[config.mk]
export PLATFORM = asap7
export DESIGN_NAME = decoder_x4_hold_flat
export DESIGN_NICKNAME = d
export VERILOG_FILES = /design/src/rtl/decoder_x4_hold_if.sv /design/src/rtl/decoder_x4_hold.sv /design/src/flat_wrapper.sv
export SDC_FILE = /design/constraint.sdc
export NUM_CORES = 1
export LEC_CHECK = 0
export BUFFER_PORTS_ARGS = -buffer_cell BUFx3_ASAP7_75t_R
export CELL_PAD_IN_SITES_DETAIL_PLACEMENT = 0
export CELL_PAD_IN_SITES_GLOBAL_PLACEMENT = 1
export CORE_AREA = 1 1 6.2 5.9
export CORNER = TC
export CTS_CLUSTER_SIZE = 8
export DETAILED_ROUTE_END_ITERATION = 12
export DIE_AREA = 0 0 7.2 6.9
export HOLD_SLACK_MARGIN = 2.0
export PLACE_DENSITY_LB_ADDON = 0.1
export SLEW_MARGIN = 20
export SYNTH_ARGS = -nofsm -noshare
export SYNTH_HDL_FRONTEND = slang
export SYNTH_SLANG_ARGS = --single-unit
[constraint.sdc]
# times in ps, capacitances in fF
create_clock -name clk -period 230 [get_ports clk]
set_input_delay 46 -clock clk [delete_from_list [all_inputs] [get_ports clk]]
set_output_delay 46 -clock clk [all_outputs]
set_load 3 [all_outputs]
[src/rtl/decoder_x4_hold_if.sv]
// Handshake bundle between a 4x2 priority encoder and the held one-hot decoder.
interface decoder_x4_hold_if;
    logic [1:0] z;
    logic       y;
    logic [3:0] x;
    logic       busy;
    logic       done;

    modport master (output z, y, input x, busy, done);
    modport slave  (input z, y, output x, busy, done);
endinterface

[src/rtl/decoder_x4_hold.sv]
// 2-to-4 one-hot decoder that holds each accepted code for HOLD_CYCLES cycles.
// Optional DECODER_X4_DROP_CNT_EN adds drop_cnt, a saturating count of codes dropped while holding.
module decoder_x4_hold #(
    parameter int HOLD_CYCLES = 4,
    parameter int CNT_W       = 8
) (
    input  logic clk,
    input  logic rst_n,
`ifdef DECODER_X4_DROP_CNT_EN
    output logic [7:0] drop_cnt,
`endif
    decoder_x4_hold_if.slave bus
);
    typedef enum logic {IDLE, HOLD} state_t;

    localparam logic [CNT_W-1:0] CNT_LOAD = CNT_W'(HOLD_CYCLES - 1);

    state_t           state, state_nxt;
    logic [CNT_W-1:0] cnt, cnt_nxt;
    logic [3:0]       x_q, x_nxt;
    logic             done_q, done_nxt;

    always_ff @(posedge clk) begin
        if (!rst_n) begin
            state  <= IDLE;
            cnt    <= '0;
            x_q    <= 4'b0000;
            done_q <= 1'b0;
        end else begin
            state  <= state_nxt;
            cnt    <= cnt_nxt;
            x_q    <= x_nxt;
            done_q <= done_nxt;
        end
    end

    // done is registered so it lands in the first IDLE cycle, where a new code may be taken.
    always_comb begin
        state_nxt = state;
        cnt_nxt   = cnt;
        x_nxt     = x_q;
        done_nxt  = 1'b0;
        case (state)
            IDLE: begin
                x_nxt = 4'b0000;
                if (bus.y) begin
                    state_nxt = HOLD;
                    cnt_nxt   = CNT_LOAD;
                    x_nxt     = 4'b0001 << bus.z;
                end
            end
            HOLD: begin
                if (cnt != '0) begin
                    cnt_nxt = cnt - 1'b1;
                end else begin
                    state_nxt = IDLE;
                    x_nxt     = 4'b0000;
                    done_nxt  = 1'b1;
                end
            end
            default: begin
                state_nxt = IDLE;
                x_nxt     = 4'b0000;
            end
        endcase
    end

    assign bus.x    = x_q;
    assign bus.busy = (state == HOLD);
    assign bus.done = done_q;

`ifdef DECODER_X4_DROP_CNT_EN
    logic [7:0] drop_q;

    always_ff @(posedge clk) begin
        if (!rst_n)
            drop_q <= 8'd0;
        else if ((state == HOLD) && bus.y && (drop_q != 8'd255))
            drop_q <= drop_q + 8'd1;
    end

    assign drop_cnt = drop_q;
`endif
endmodule

[src/flat_wrapper.sv]
// flat-port wrapper written by rule: the top's interface ports become plain ports
module decoder_x4_hold_flat 
#(
    parameter int HOLD_CYCLES = 4,
    parameter int CNT_W       = 8
)
  (clk, rst_n, bus_z, bus_y, bus_x, bus_busy, bus_done);
  decoder_x4_hold_if bus_i ();
  input  logic clk;
  input  logic rst_n;
  input wire logic [$bits(bus_i.z)-1:0] bus_z;
  input wire logic [$bits(bus_i.y)-1:0] bus_y;
  output wire logic [$bits(bus_i.x)-1:0] bus_x;
  output wire logic [$bits(bus_i.busy)-1:0] bus_busy;
  output wire logic [$bits(bus_i.done)-1:0] bus_done;
  assign bus_i.z = bus_z;
  assign bus_i.y = bus_y;
  assign bus_x = bus_i.x;
  assign bus_busy = bus_i.busy;
  assign bus_done = bus_i.done;
  decoder_x4_hold #(.HOLD_CYCLES(HOLD_CYCLES), .CNT_W(CNT_W)) u_core (.clk(clk), .rst_n(rst_n), .bus(bus_i));
endmodule
# Yosys cells after proc, flatten, opt, wreduce, memory -nomap -nowiden
# Cells that the tools add are included.
word_totals:
  regBits: 14
  latchBits: 0
  ramBits: 0
  rom_bits: 0
  input_bits: 5
  out_inout_bits: 6
  word_cells: 23
  mem_count: 0
classes:
  n_addsub: 1
  mul: 0
  div_mod_pow: 0
  order_cmp: 0
  eq_ne: 3
  shifts: 1
  mux: 10
  bitwise_logic: 1
  n_reduce_logical: 3
ops:
  columns: ["op", "n"]
  rows:
  - ["8-bit 2-to-1 mux", 2]
  - ["8-bit case mux with 2 select lines", 1]
  - ["4-bit 2-to-1 mux", 2]
  - ["4-bit case mux with 2 select lines", 1]
  - ["8-bit nonzero test", 1]
  - ["8-bit by 1-bit subtractor with 8-bit output (second input constant)", 1]
  - ["2-bit != test (second input constant)", 3]
  - ["2-bit AND reduction", 2]
  - ["1-bit by 2-bit << shifter with 4-bit output (first input constant)", 1]
  - ["1-bit 2-to-1 mux", 3]
  - ["1-bit case mux with 2 select lines", 1]
  - ["1-bit inverter", 1]

# Longest topological paths before layout
# Gate-level depths: netlist of run 1.
logic_depth:
  ltp_word: 3
  ltp_mapped: 5

# Worst setup path after synthesis of run 1
# No wires, ideal clock.
synth_path:
  path_type: "reg2reg"
  from: "register u_core.cnt[2]"
  to: "register u_core.cnt[5]"
  arrival_time_ps: 197.8
  setup_slack_ps: 14.4
  path_stages_with_launch: 5
  path_buffers: 0
  synth_period_minus_slack_ps: 215.6
  cell_sequence: "DFFHQNx1 -> AND4x2 -> AO21x2 -> OA211x2 -> OA21x2"
synth_via:
  elab_chain_len: 3
  word_cells_on_any_way: 6
synth_lines:
  columns: ["item", "line", "source"]
  rows:
  - ["start: declaration", "decoder_x4_hold.sv:19", "logic [CNT_W-1:0] cnt, cnt_nxt;"]
  - ["start signal: assignment", "decoder_x4_hold.sv:31", "cnt <= cnt_nxt;"]
  - ["8-bit by 1-bit subtractor with 8-bit output or 8-bit nonzero test (tied branches)", "decoder_x4_hold.sv:54, decoder_x4_hold.sv:53", null]
  - ["8-bit 2-to-1 mux or 2-bit != test (tied branches)", null, null]
  - ["8-bit case mux with 2 select lines or 2-bit AND reduction (tied branches)", null, null]
# Several ways; a longest one is shown, not always the timed one. The select of a mux whose other input is x is not followed.
# A chain may end at the register's enable or synchronous reset.

# Worst setup path in the final report of run 1
layout_path:
  from: "register u_core.state (netlist: u_core.bus.busy)"
  to: "output bus_busy"
layout_lines:
  columns: ["item", "line", "source"]
  rows:
  - ["start: declaration", "decoder_x4_hold.sv:18", "state_t state, state_nxt;"]
  - ["start signal: assignment", "decoder_x4_hold.sv:30", "state <= state_nxt;"]
  - ["end: declaration", "flat_wrapper.sv:14", "output wire logic [$bits(bus_i.busy)-1:0] bus_busy;"]
# No word-level cell between the ends.

==> reports/qor.yml, run 1 <==
clocking:
  insertion_delay_ps: 42
  clk_pin_slew_ps: 24
  clk_path_buf_depth: 2
  ctsHtreeMaxLevel: 1
  cts.sinks: 14
  cts_buffers: 3
  cts_tree: "built"
  cts-root-buf: "BUFx2"
critical_path:
  arrival_ps: 171
  worstSetupPathType: "reg2out"
  cp_max_fo: 10
  critPathTopFamily: "flip-flops"
  crit_path_end: "bus_busy"
  path_buf_inv: 2
  endpoint_kind: "output port"
  critPathLaunch: "u_core.bus.busy$_SDFF_PN0_"
  r2r-start: "u_core.cnt[1]$_SDFFE_PN0P_"
  crit_required_ps: 184
  crit_slowest_cell: "DFFHQNx2"
  path_cells: "INVx1 > BUFx3"
  r2r_cells: 4
  cp-start-kind: "flop"
  r2r_slack_ps: 22
  crit_cells: 2
  crit-reg2reg-capture: "u_core.cnt[5]$_SDFFE_PN0P_"
  slowest_delay_ps: 83
timing:
  tightest_slew_ps: 54.6
  finalHoldViolations: 0
  clock_skew_ps: 2.52
  hold_slack_ps: 30.9
  rsz0062_at_grt: "no"
  drv_slew: 0
  max_slew_margin: 0.829
  setup_viol: 0
  fmax_mhz: 4600
  finalSetupTns_ps: 0
  layout_min_cycle_time_ps: 217
  finalCritPeriodShare: 0.945
detailed_routing:
  wl_m3_um: 70
  dr.first_iter.drc_count: 8
  vias: 716
  drcViolationCount: 0
  wire_per_inst_um: 1.25
  viasPerCell: 5.59
  dr.pass1.iters: 2
  ant_nets: 0
  wirelength_m2_um: 69
  m4WireLength_um: 12
  wirelength_um: 160
floorplanning:
  rows: 17
  die_area_um2: 49.7
  dieWidth_um: 7.20
  coreArea_um2: 23.5
  die_y_um: 6.90
  ios: 11
  start_util: 0.404
synth:
  synthArstFlopShare: 0
  yosysTopAreaCell: "DFFHQNx1"
  synth_common_cells: "INVx1, DFFHQNx1, AND2x2, AO32x1"
  synth_warnings: 1
  ys_ff_latch: 14
  ys.flop_type: "DFFHQNx1"
  synth_top_cell_area_share: 0.429
  yosysMostFrequentCell: "INVx1"
  netlist_instances: 78
  synth_area_um2: 9.52
  ys_top_cells_by_area: "DFFHQNx1, INVx1, AND2x2, AO32x1, OA211x2"
  synth_area_per_cell_um2: 0.122
  netlist-cell-type-count: 19
  ys_seq_area_frac: 0.429
  syn-num-nets: 83
placement:
  place_area_um2: 11.7
  dpl.hpwl_um: 121
  routabilityCongestion: 0.475
  portBuffers: 10
  dp_cells: 125
layout:
  drive_gt1_frac: 0.426
  multi_input_area_um2: 4.55
  fillers: 131
  stdcell_count: 128
  syn2layout_area_growth_pct: 25.1
  antenna_cells: 0
  seq_area_um2: 4.10
  nNetsFinal: 101
  design_area_um2: 11.9
power_and_ir_drop:
  finalPower_mw: 0.171
  p_seq_frac: 0.495
  leakagePower_nw: 10.9
  sw_frac_of_total: 0.301
  power.switching_mw: 0.0516
  powerDensity_mw_per_mm2: 14400
  power.share.clock: 0.205
  ir_drop_uv: 3970
  internal-power_mw: 0.120
  p_comb_frac: 0.300
global_routing:
  grt-ovfl-total: 0
  grt_max_degree: 15
  grt_pass1_vias: 661
  grt_pass1_wl_um: 275
  grt_use_total: 0.0434
hold_path:
  hp-class: "in2reg"
outcome:
  status: "finished, final reports clean"
flow_run:
  cap_violations: 0
## cells in the final DEF (no fill, tap or decap)
cell and instances:
AND2x2 8, AND3x1 2, AND4x1 4, AND4x2 2, AO21x1 2, AO21x2 1, AO32x1 5, AOI21x1 2
BUFx2 3, BUFx3 15, DFFHQNx1 13, DFFHQNx2 1, INVx1 17, NAND2x1 4, NOR2x1 2, OA211x2 4
OA21x2 4, OAI21x1 1, OR2x2 1, OR3x1 2, XNOR2x2 1
## cell families after synthesis
kind of cell / count (synthesis) / share of synthesized area
AO/OA/AOI/OAI: 19 / 0.219
XOR/XNOR: 1 / 0.0168
buffers and inverters: 19 / 0.0934
flip-flops: 14 / 0.429
AND/OR/NAND/NOR: 25 / 0.242
## flip-flops by register name, indices dropped and copies added (netlist names)
| signal | count |
|---|---|
| u_core.bus.busy | 1 |
| u_core.cnt | 8 |
| u_core.bus.done | 1 |
| u_core.bus.x | 4 |
## repair_timing
action                                  CTS  global route
hold buffers                              0             0
resized for setup                         0             1
endpoints found under the setup margin    0             1
setup buffers                             0             0
## worst min path at each step
stage,from,to,slack (ps),depth (start not counted)
floorplan,rst_n,u_core.cnt[7]$_SDFFE_PN0P_,49,1
global placement,u_core.cnt[7]$_SDFFE_PN0P_,u_core.bus.done$_SDFF_PN0_,60,1
detailed placement,u_core.cnt[7]$_SDFFE_PN0P_,u_core.bus.done$_SDFF_PN0_,60,1
CTS,rst_n,u_core.cnt[3]$_SDFFE_PN0P_,30,2
global route,rst_n,u_core.bus.done$_SDFF_PN0_,30,2
finish,rst_n,u_core.bus.done$_SDFF_PN0_,31,2
## cell type report
cell class / count / area share
inverters: 17 / 0.0624
multi-input cells: 45 / 0.382
well taps: 34 / 0.0832
flip-flops and latches: 14 / 0.344
repair buffers: 15 / 0.110
clock buffers: 3 / 0.0184
## routing by layer
| layer | share of wire | up-vias | global-route usage |
|---|---|---|---|
| M1 | - | 296 | - |
| M2 | 0.43 | 369 | 0.101 |
| M3 | 0.44 | 38 | 0.0754 |
| M4 | 0.075 | 13 | 0.0163 |
| M5 | 0.044 | 0 | 0.0217 |
| M6 | 0 | 0 | 0 |
| M7 | 0 | - | 0 |
## power by group through the flow
stage	Clock, mW	Combinational, mW	Sequential, mW
global route	0.0386	0.0539	0.0850
detailed placement	0	0.0513	0.0875
global placement	0	0.0515	0.0876
finish	0.0351	0.0513	0.0847
floorplan	0	0.0404	0.0866
CTS	0.0362	0.0514	0.0845
## stage by stage
stage / worst slack, ps / utilization
floorplan: 14.4 / -
global placement: 24.1 / 0.496
detailed placement: 25.0 / 0.496
CTS: 4.06 / 0.505
global route: 5.11 / 0.506
finish: 12.5 / 0.506
Note: power is estimated with default switching activity, not from simulation.
==> run 2, diff against run 1 <==
- BUFFER_PORTS_ARGS: -buffer_cell BUFx3_ASAP7_75t_R -> default
- CORE_AREA: 1 1 6.2 5.9 -> 1 1 5.9 5.7
- DIE_AREA: 0 0 7.2 6.9 -> 0 0 6.9 6.7
- DONT_BUFFER_PORTS: default -> 1
- PLACE_DENSITY: default -> 0.81
- PLACE_DENSITY_LB_ADDON: 0.1 -> default
==> run 2 against run 1 <==
Compared with the run above:
- power shrank 3.8%
- register-to-register slack lost 3 ps
- combinational power shrank 12%
- via count shrank 9.8%
- wire length shrank 4.4%
- setup slack lost 0.36 ps
- sequential share of layout area grew 2.5 points
- clock-buffer cell count is the same
==> reports/qor.yml, run 2 (same netlist as run 1, synthesis figures left out) <==
timing:
  finalHoldViolations: 0
  finalSetupTns_ps: 0
  rsz0062_at_grt: "no"
  max_slew_margin: 0.825
  tightest_slew_ps: 55.9
  fmax_mhz: 4590
  clock_skew_ps: 2.93
  finalCritPeriodShare: 0.947
  setup_viol: 0
  fin_ws_ps: 12.2
  layout_min_cycle_time_ps: 218
  hold_slack_ps: 7.25
  drv_slew: 0
critical_path:
  path_buf_inv: 2
  crit_required_ps: 184
  r2r_slack_ps: 18
  crit_cells: 2
  critPathTopFamily: "flip-flops"
  crit_slowest_cell: "DFFHQNx2"
  arrival_ps: 172
  worstSetupPathType: "reg2out"
  cp-start-kind: "flop"
  path_cells: "INVx1 > BUFx3"
  cp_max_fo: 10
  slowest_delay_ps: 84
  endpoint_kind: "output port"
  r2r-start: "u_core.cnt[1]$_SDFFE_PN0P_"
  critPathLaunch: "u_core.bus.busy$_SDFF_PN0_"
  crit-reg2reg-capture: "u_core.cnt[5]$_SDFFE_PN0P_"
  r2r_cells: 4
  crit_path_end: "bus_busy"
global_routing:
  grt-ovfl-total: 0
  grt_use_total: 0.0431
  m4_usage: 0.0194
  m3_usage: 0.0746
  gr-max-usage-layer: "M2"
  grt_max_degree: 11
  grt_pass1_wl_um: 240
  grt_pass1_vias: 591
  grtUsagem2: 0.0920
clocking:
  clk_path_buf_depth: 2
  cts_setup_buffers: 0
  insertion_delay_ps: 42
  cts_buffers: 3
  clk_pin_slew_ps: 24
  cts-root-buf: "BUFx2"
  cts_tree: "built"
  cts.sinks: 14
  ctsHtreeMaxLevel: 1
placement:
  routabilityCongestion: 0.466
  place_area_um2: 10.7
  pre_cts_ws_ps: 18.2
  dp_cells: 114
  dpl.hpwl_um: 114
  portBuffers: 0
power_and_ir_drop:
  finalPower_mw: 0.165
  ir_drop_uv: 4420
  leakagePower_nw: 9.44
  powerDensity_mw_per_mm2: 14800
hold_path:
  hp-class: "in2reg"
floorplanning:
  coreArea_um2: 22.3
  rows: 17
  dieWidth_um: 6.90
  ios: 11
  start_util: 0.427
  die_y_um: 6.70
  die_area_um2: 46.2
layout:
  antenna_cells: 0
  nNetsFinal: 92
  final_common_cell: "INVx1"
  largest_reg_flops: 8
  design_area_um2: 11.1
  syn2layout_area_growth_pct: 16.5
  fin_util: 0.497
  regMostFlops: "u_core.cnt"
  stdcell_count: 119
  final_cell_mix: "INVx1, DFFHQNx1, AND2x2"
  drive_gt1_frac: 0.365
  fillers: 125
detailed_routing:
  viasPerCell: 5.43
  dr.pass1.iters: 2
  wirelength_um: 153
  drcViolationCount: 0
  ant_nets: 0
  wire_per_inst_um: 1.29
  dr.first_iter.drc_count: 9
  vias: 646
outcome:
  status: "finished, final reports clean"
flow_run:
  cap_violations: 0
## run 2: cell types whose count changed in the layout (fill, tap and decap cells not counted)
cell   delta
BUFx3    -11
BUFx2     +2
## run 2: where the power goes
part | switching (mW) | leakage [nW] | internal, mW
clock network | 0.0212 | 0.205 | 0.0135
logic | 0.0230 | 6.08 | 0.0221
registers | 0.00516 | 3.16 | 0.0798
total | 0.0493 | 9.44 | 0.115
## run 2: worst min-delay path by stage
stage | start | to | slack [ps] | depth (start not counted)
2_1_floorplan | rst_n | u_core.cnt[7]$_SDFFE_PN0P_ | 49 | 1
3_3_place_gp | rst_n | u_core.cnt[7]$_SDFFE_PN0P_ | 49 | 1
3_5_place_dp | rst_n | u_core.bus.done$_SDFF_PN0_ | 50 | 1
4_1_cts | rst_n | u_core.bus.busy$_SDFF_PN0_ | 5 | 1
5_1_grt | rst_n | u_core.bus.x[1]$_SDFFE_PN0P_ | 4 | 1
6_report | rst_n | u_core.cnt[2]$_SDFFE_PN0P_ | 7 | 1
## run 2: worst register-to-register path, stage by stage (launching register included)
cell and delay [ps]:
DFFHQNx1 64, AND4x2 52, AO21x2 35, OA211x2 31
OA21x2 21
## run 2: cell type report
class	count	area, um2	area share
Clock buffer	3	0.219	0.0197
Inverter	17	0.744	0.0670
Timing Repair Buffer	6	0.496	0.0447
Tap cell	34	0.991	0.0894
Sequential cell	14	4.10	0.369
Multi-Input combinational cell	45	4.55	0.410
## run 2: layer usage
metal / wire [um] / up-vias
M3: 63 / 34
M1: - / 278
M2: 64 / 320
M5: 11 / 0
M7: 0 / -
M6: 0 / 0
M4: 13 / 14
## run 2: timing repair
item,4_1_cts,5_1_grt
hold buffers,1,1
endpoints found under the setup margin,0,1
gates resized for setup,0,1
endpoints found under the hold margin,5,1
==> run 3, diff against run 2 <==
- CORE_AREA: 1 1 5.9 5.7 -> 1 1 5.5 6.1
- DIE_AREA: 0 0 6.9 6.7 -> 0 0 6.5 7.1
- PLACE_DENSITY: 0.81 -> 0.8
- clock period: 230 -> 245 ps (I/O delays scaled with it)
==> run 3 against run 2 <==
Compared with the run above:
- sequential share of layout area is 0.81 points higher
- die area is 0.17% lower
- wire length is 5.2% lower
- combinational power is 12% lower
- critical endpoint unchanged
- largest cell class unchanged
- largest power group unchanged
- highest routed layer unchanged
==> reports/qor.yml, run 3 (same netlist as run 1, synthesis figures left out) <==
power_and_ir_drop:
  leakagePower_nw: 8.87
  ir_drop_uv: 3150
  finalPower_mw: 0.153
  power.share.clock: 0.213
  sw_frac_of_total: 0.298
  p_seq_frac: 0.525
  powerDensity_mw_per_mm2: 14100
  power.switching_mw: 0.0455
  internal-power_mw: 0.107
  p_comb_frac: 0.261
layout:
  syn2layout_area_growth_pct: 13.6
  final_common_cell: "INVx1"
  regMostFlops: "u_core.cnt"
  drive_gt1_frac: 0.321
  fillers: 127
  antenna_cells: 0
  fin_util: 0.503
  nNetsFinal: 88
  largest_reg_flops: 8
  final_cell_mix: "INVx1, DFFHQNx1, AND2x2"
global_routing:
  grt_pass1_vias: 595
  grt_use_total: 0.0429
  grt_max_degree: 15
  grt-ovfl-total: 0
  grt_pass1_wl_um: 251
detailed_routing:
  ant_nets: 0
  m4WireLength_um: 13
  wl_m3_um: 67
  dr.first_iter.drc_count: 16
  wirelength_um: 145
  wire_per_inst_um: 1.24
  drcViolationCount: 0
  dr.pass1.iters: 2
  viasPerCell: 5.42
  highest_layer: "M5"
  vias: 634
  wirelength_m2_um: 58
floorplanning:
  die_area_um2: 46.2
  dieWidth_um: 6.50
  start_util: 0.442
  coreArea_um2: 21.5
  rows: 18
  die_y_um: 7.10
  ios: 11
critical_path:
  r2r_cells: 4
  cp_max_fo: 10
  crit_required_ps: 196
  cp-start-kind: "flop"
  endpoint_kind: "output port"
  worstSetupPathType: "reg2out"
  arrival_ps: 180
timing:
  clock_skew_ps: 2.45
  drv_slew: 0
  max_slew_margin: 0.739
  finalHoldViolations: 0
  setup_viol: 0
  fmax_mhz: 4360
  finalSetupTns_ps: 0
  layout_min_cycle_time_ps: 229
  tightest_slew_ps: 83.4
  finalCritPeriodShare: 0.937
  rsz0062_at_grt: "no"
outcome:
  status: "finished, final reports clean"
clocking:
  insertion_delay_ps: 41
  cts_resized: 0
  clk_pin_slew_ps: 23
  clk_path_buf_depth: 2
  cts-root-buf: "BUFx2"
  cts.sinks: 14
  cts_setup_buffers: 0
  cts_tree: "built"
  ctsHoldBuffers: 0
  ctsHtreeMaxLevel: 1
  cts_buffers: 3
hold_path:
  min_path_cells: 1
  hp-class: "in2reg"
placement:
  dpl.hpwl_um: 110
  routabilityCongestion: 0.461
  portBuffers: 0
flow_run:
  cap_violations: 0
[run 3: cell types whose count changed in the layout (fill, tap and decap cells not counted)]
cell | before | now
BUFx2 | 5 | 3
BUFx3 | 4 | 2
DFFHQNx1 | 13 | 14
DFFHQNx2 | 1 | 0
[run 3: critical path: stages, from the launching register on]
cell,delay [ps]
DFFHQNx1,88
INVx1,23
BUFx3,27
[run 3: final timing paths]
kind                              startpoint                    endpoint  slack (ps)
setup reg to reg  u_core.cnt[3]$_SDFFE_PN0P_  u_core.cnt[5]$_SDFFE_PN0P_          26
setup / recovery  u_core.bus.busy$_SDFF_PN0_                    bus_busy          16
hold reg to reg   u_core.cnt[7]$_SDFFE_PN0P_  u_core.bus.done$_SDFF_PN0_          59
hold / removal                         rst_n  u_core.cnt[6]$_SDFFE_PN0P_           6
[run 3: stage by stage]
step | std cells | instance area, um2 | hold slack, ps | setup slack (ps)
CTS | 117 | 10.8 | 3.57 | 15.2
global route | 117 | 10.8 | 2.55 | 7.73
finish | 117 | 10.8 | 6.03 | 15.5
detailed placement | 114 | 10.6 | 52.3 | 27.3
global placement | 114 | 10.6 | 52.5 | 31.1
floorplan | 78 | 9.52 | 51.8 | 29.4
[run 3: final cells by class]
| class | instances | area [um2] | area share |
|---|---|---|---|
| Inverter | 17 | 0.744 | 0.0687 |
| Tap cell | 36 | 1.05 | 0.0970 |
| Multi-Input combinational cell | 45 | 4.55 | 0.420 |
| Clock buffer | 3 | 0.219 | 0.0202 |
| Timing Repair Buffer | 2 | 0.175 | 0.0162 |
| Sequential cell | 14 | 4.08 | 0.377 |
[run 3: routing by layer]
layer	track usage	vias up
M1	-	270
M2	0.0836	329
M3	0.0836	27
M4	0.0239	8
M5	0.0196	0
M6	0	0
M7	0	-
[run 3: power by group through the flow]
stage / combinational, mW / sequential (mW) / clock [mW]
detailed placement: 0.0397 / 0.0829 / 0
global route: 0.0417 / 0.0806 / 0.0351
floorplan: 0.0379 / 0.0813 / 0
finish: 0.0399 / 0.0801 / 0.0326
global placement: 0.0397 / 0.0830 / 0
CTS: 0.0398 / 0.0801 / 0.0335
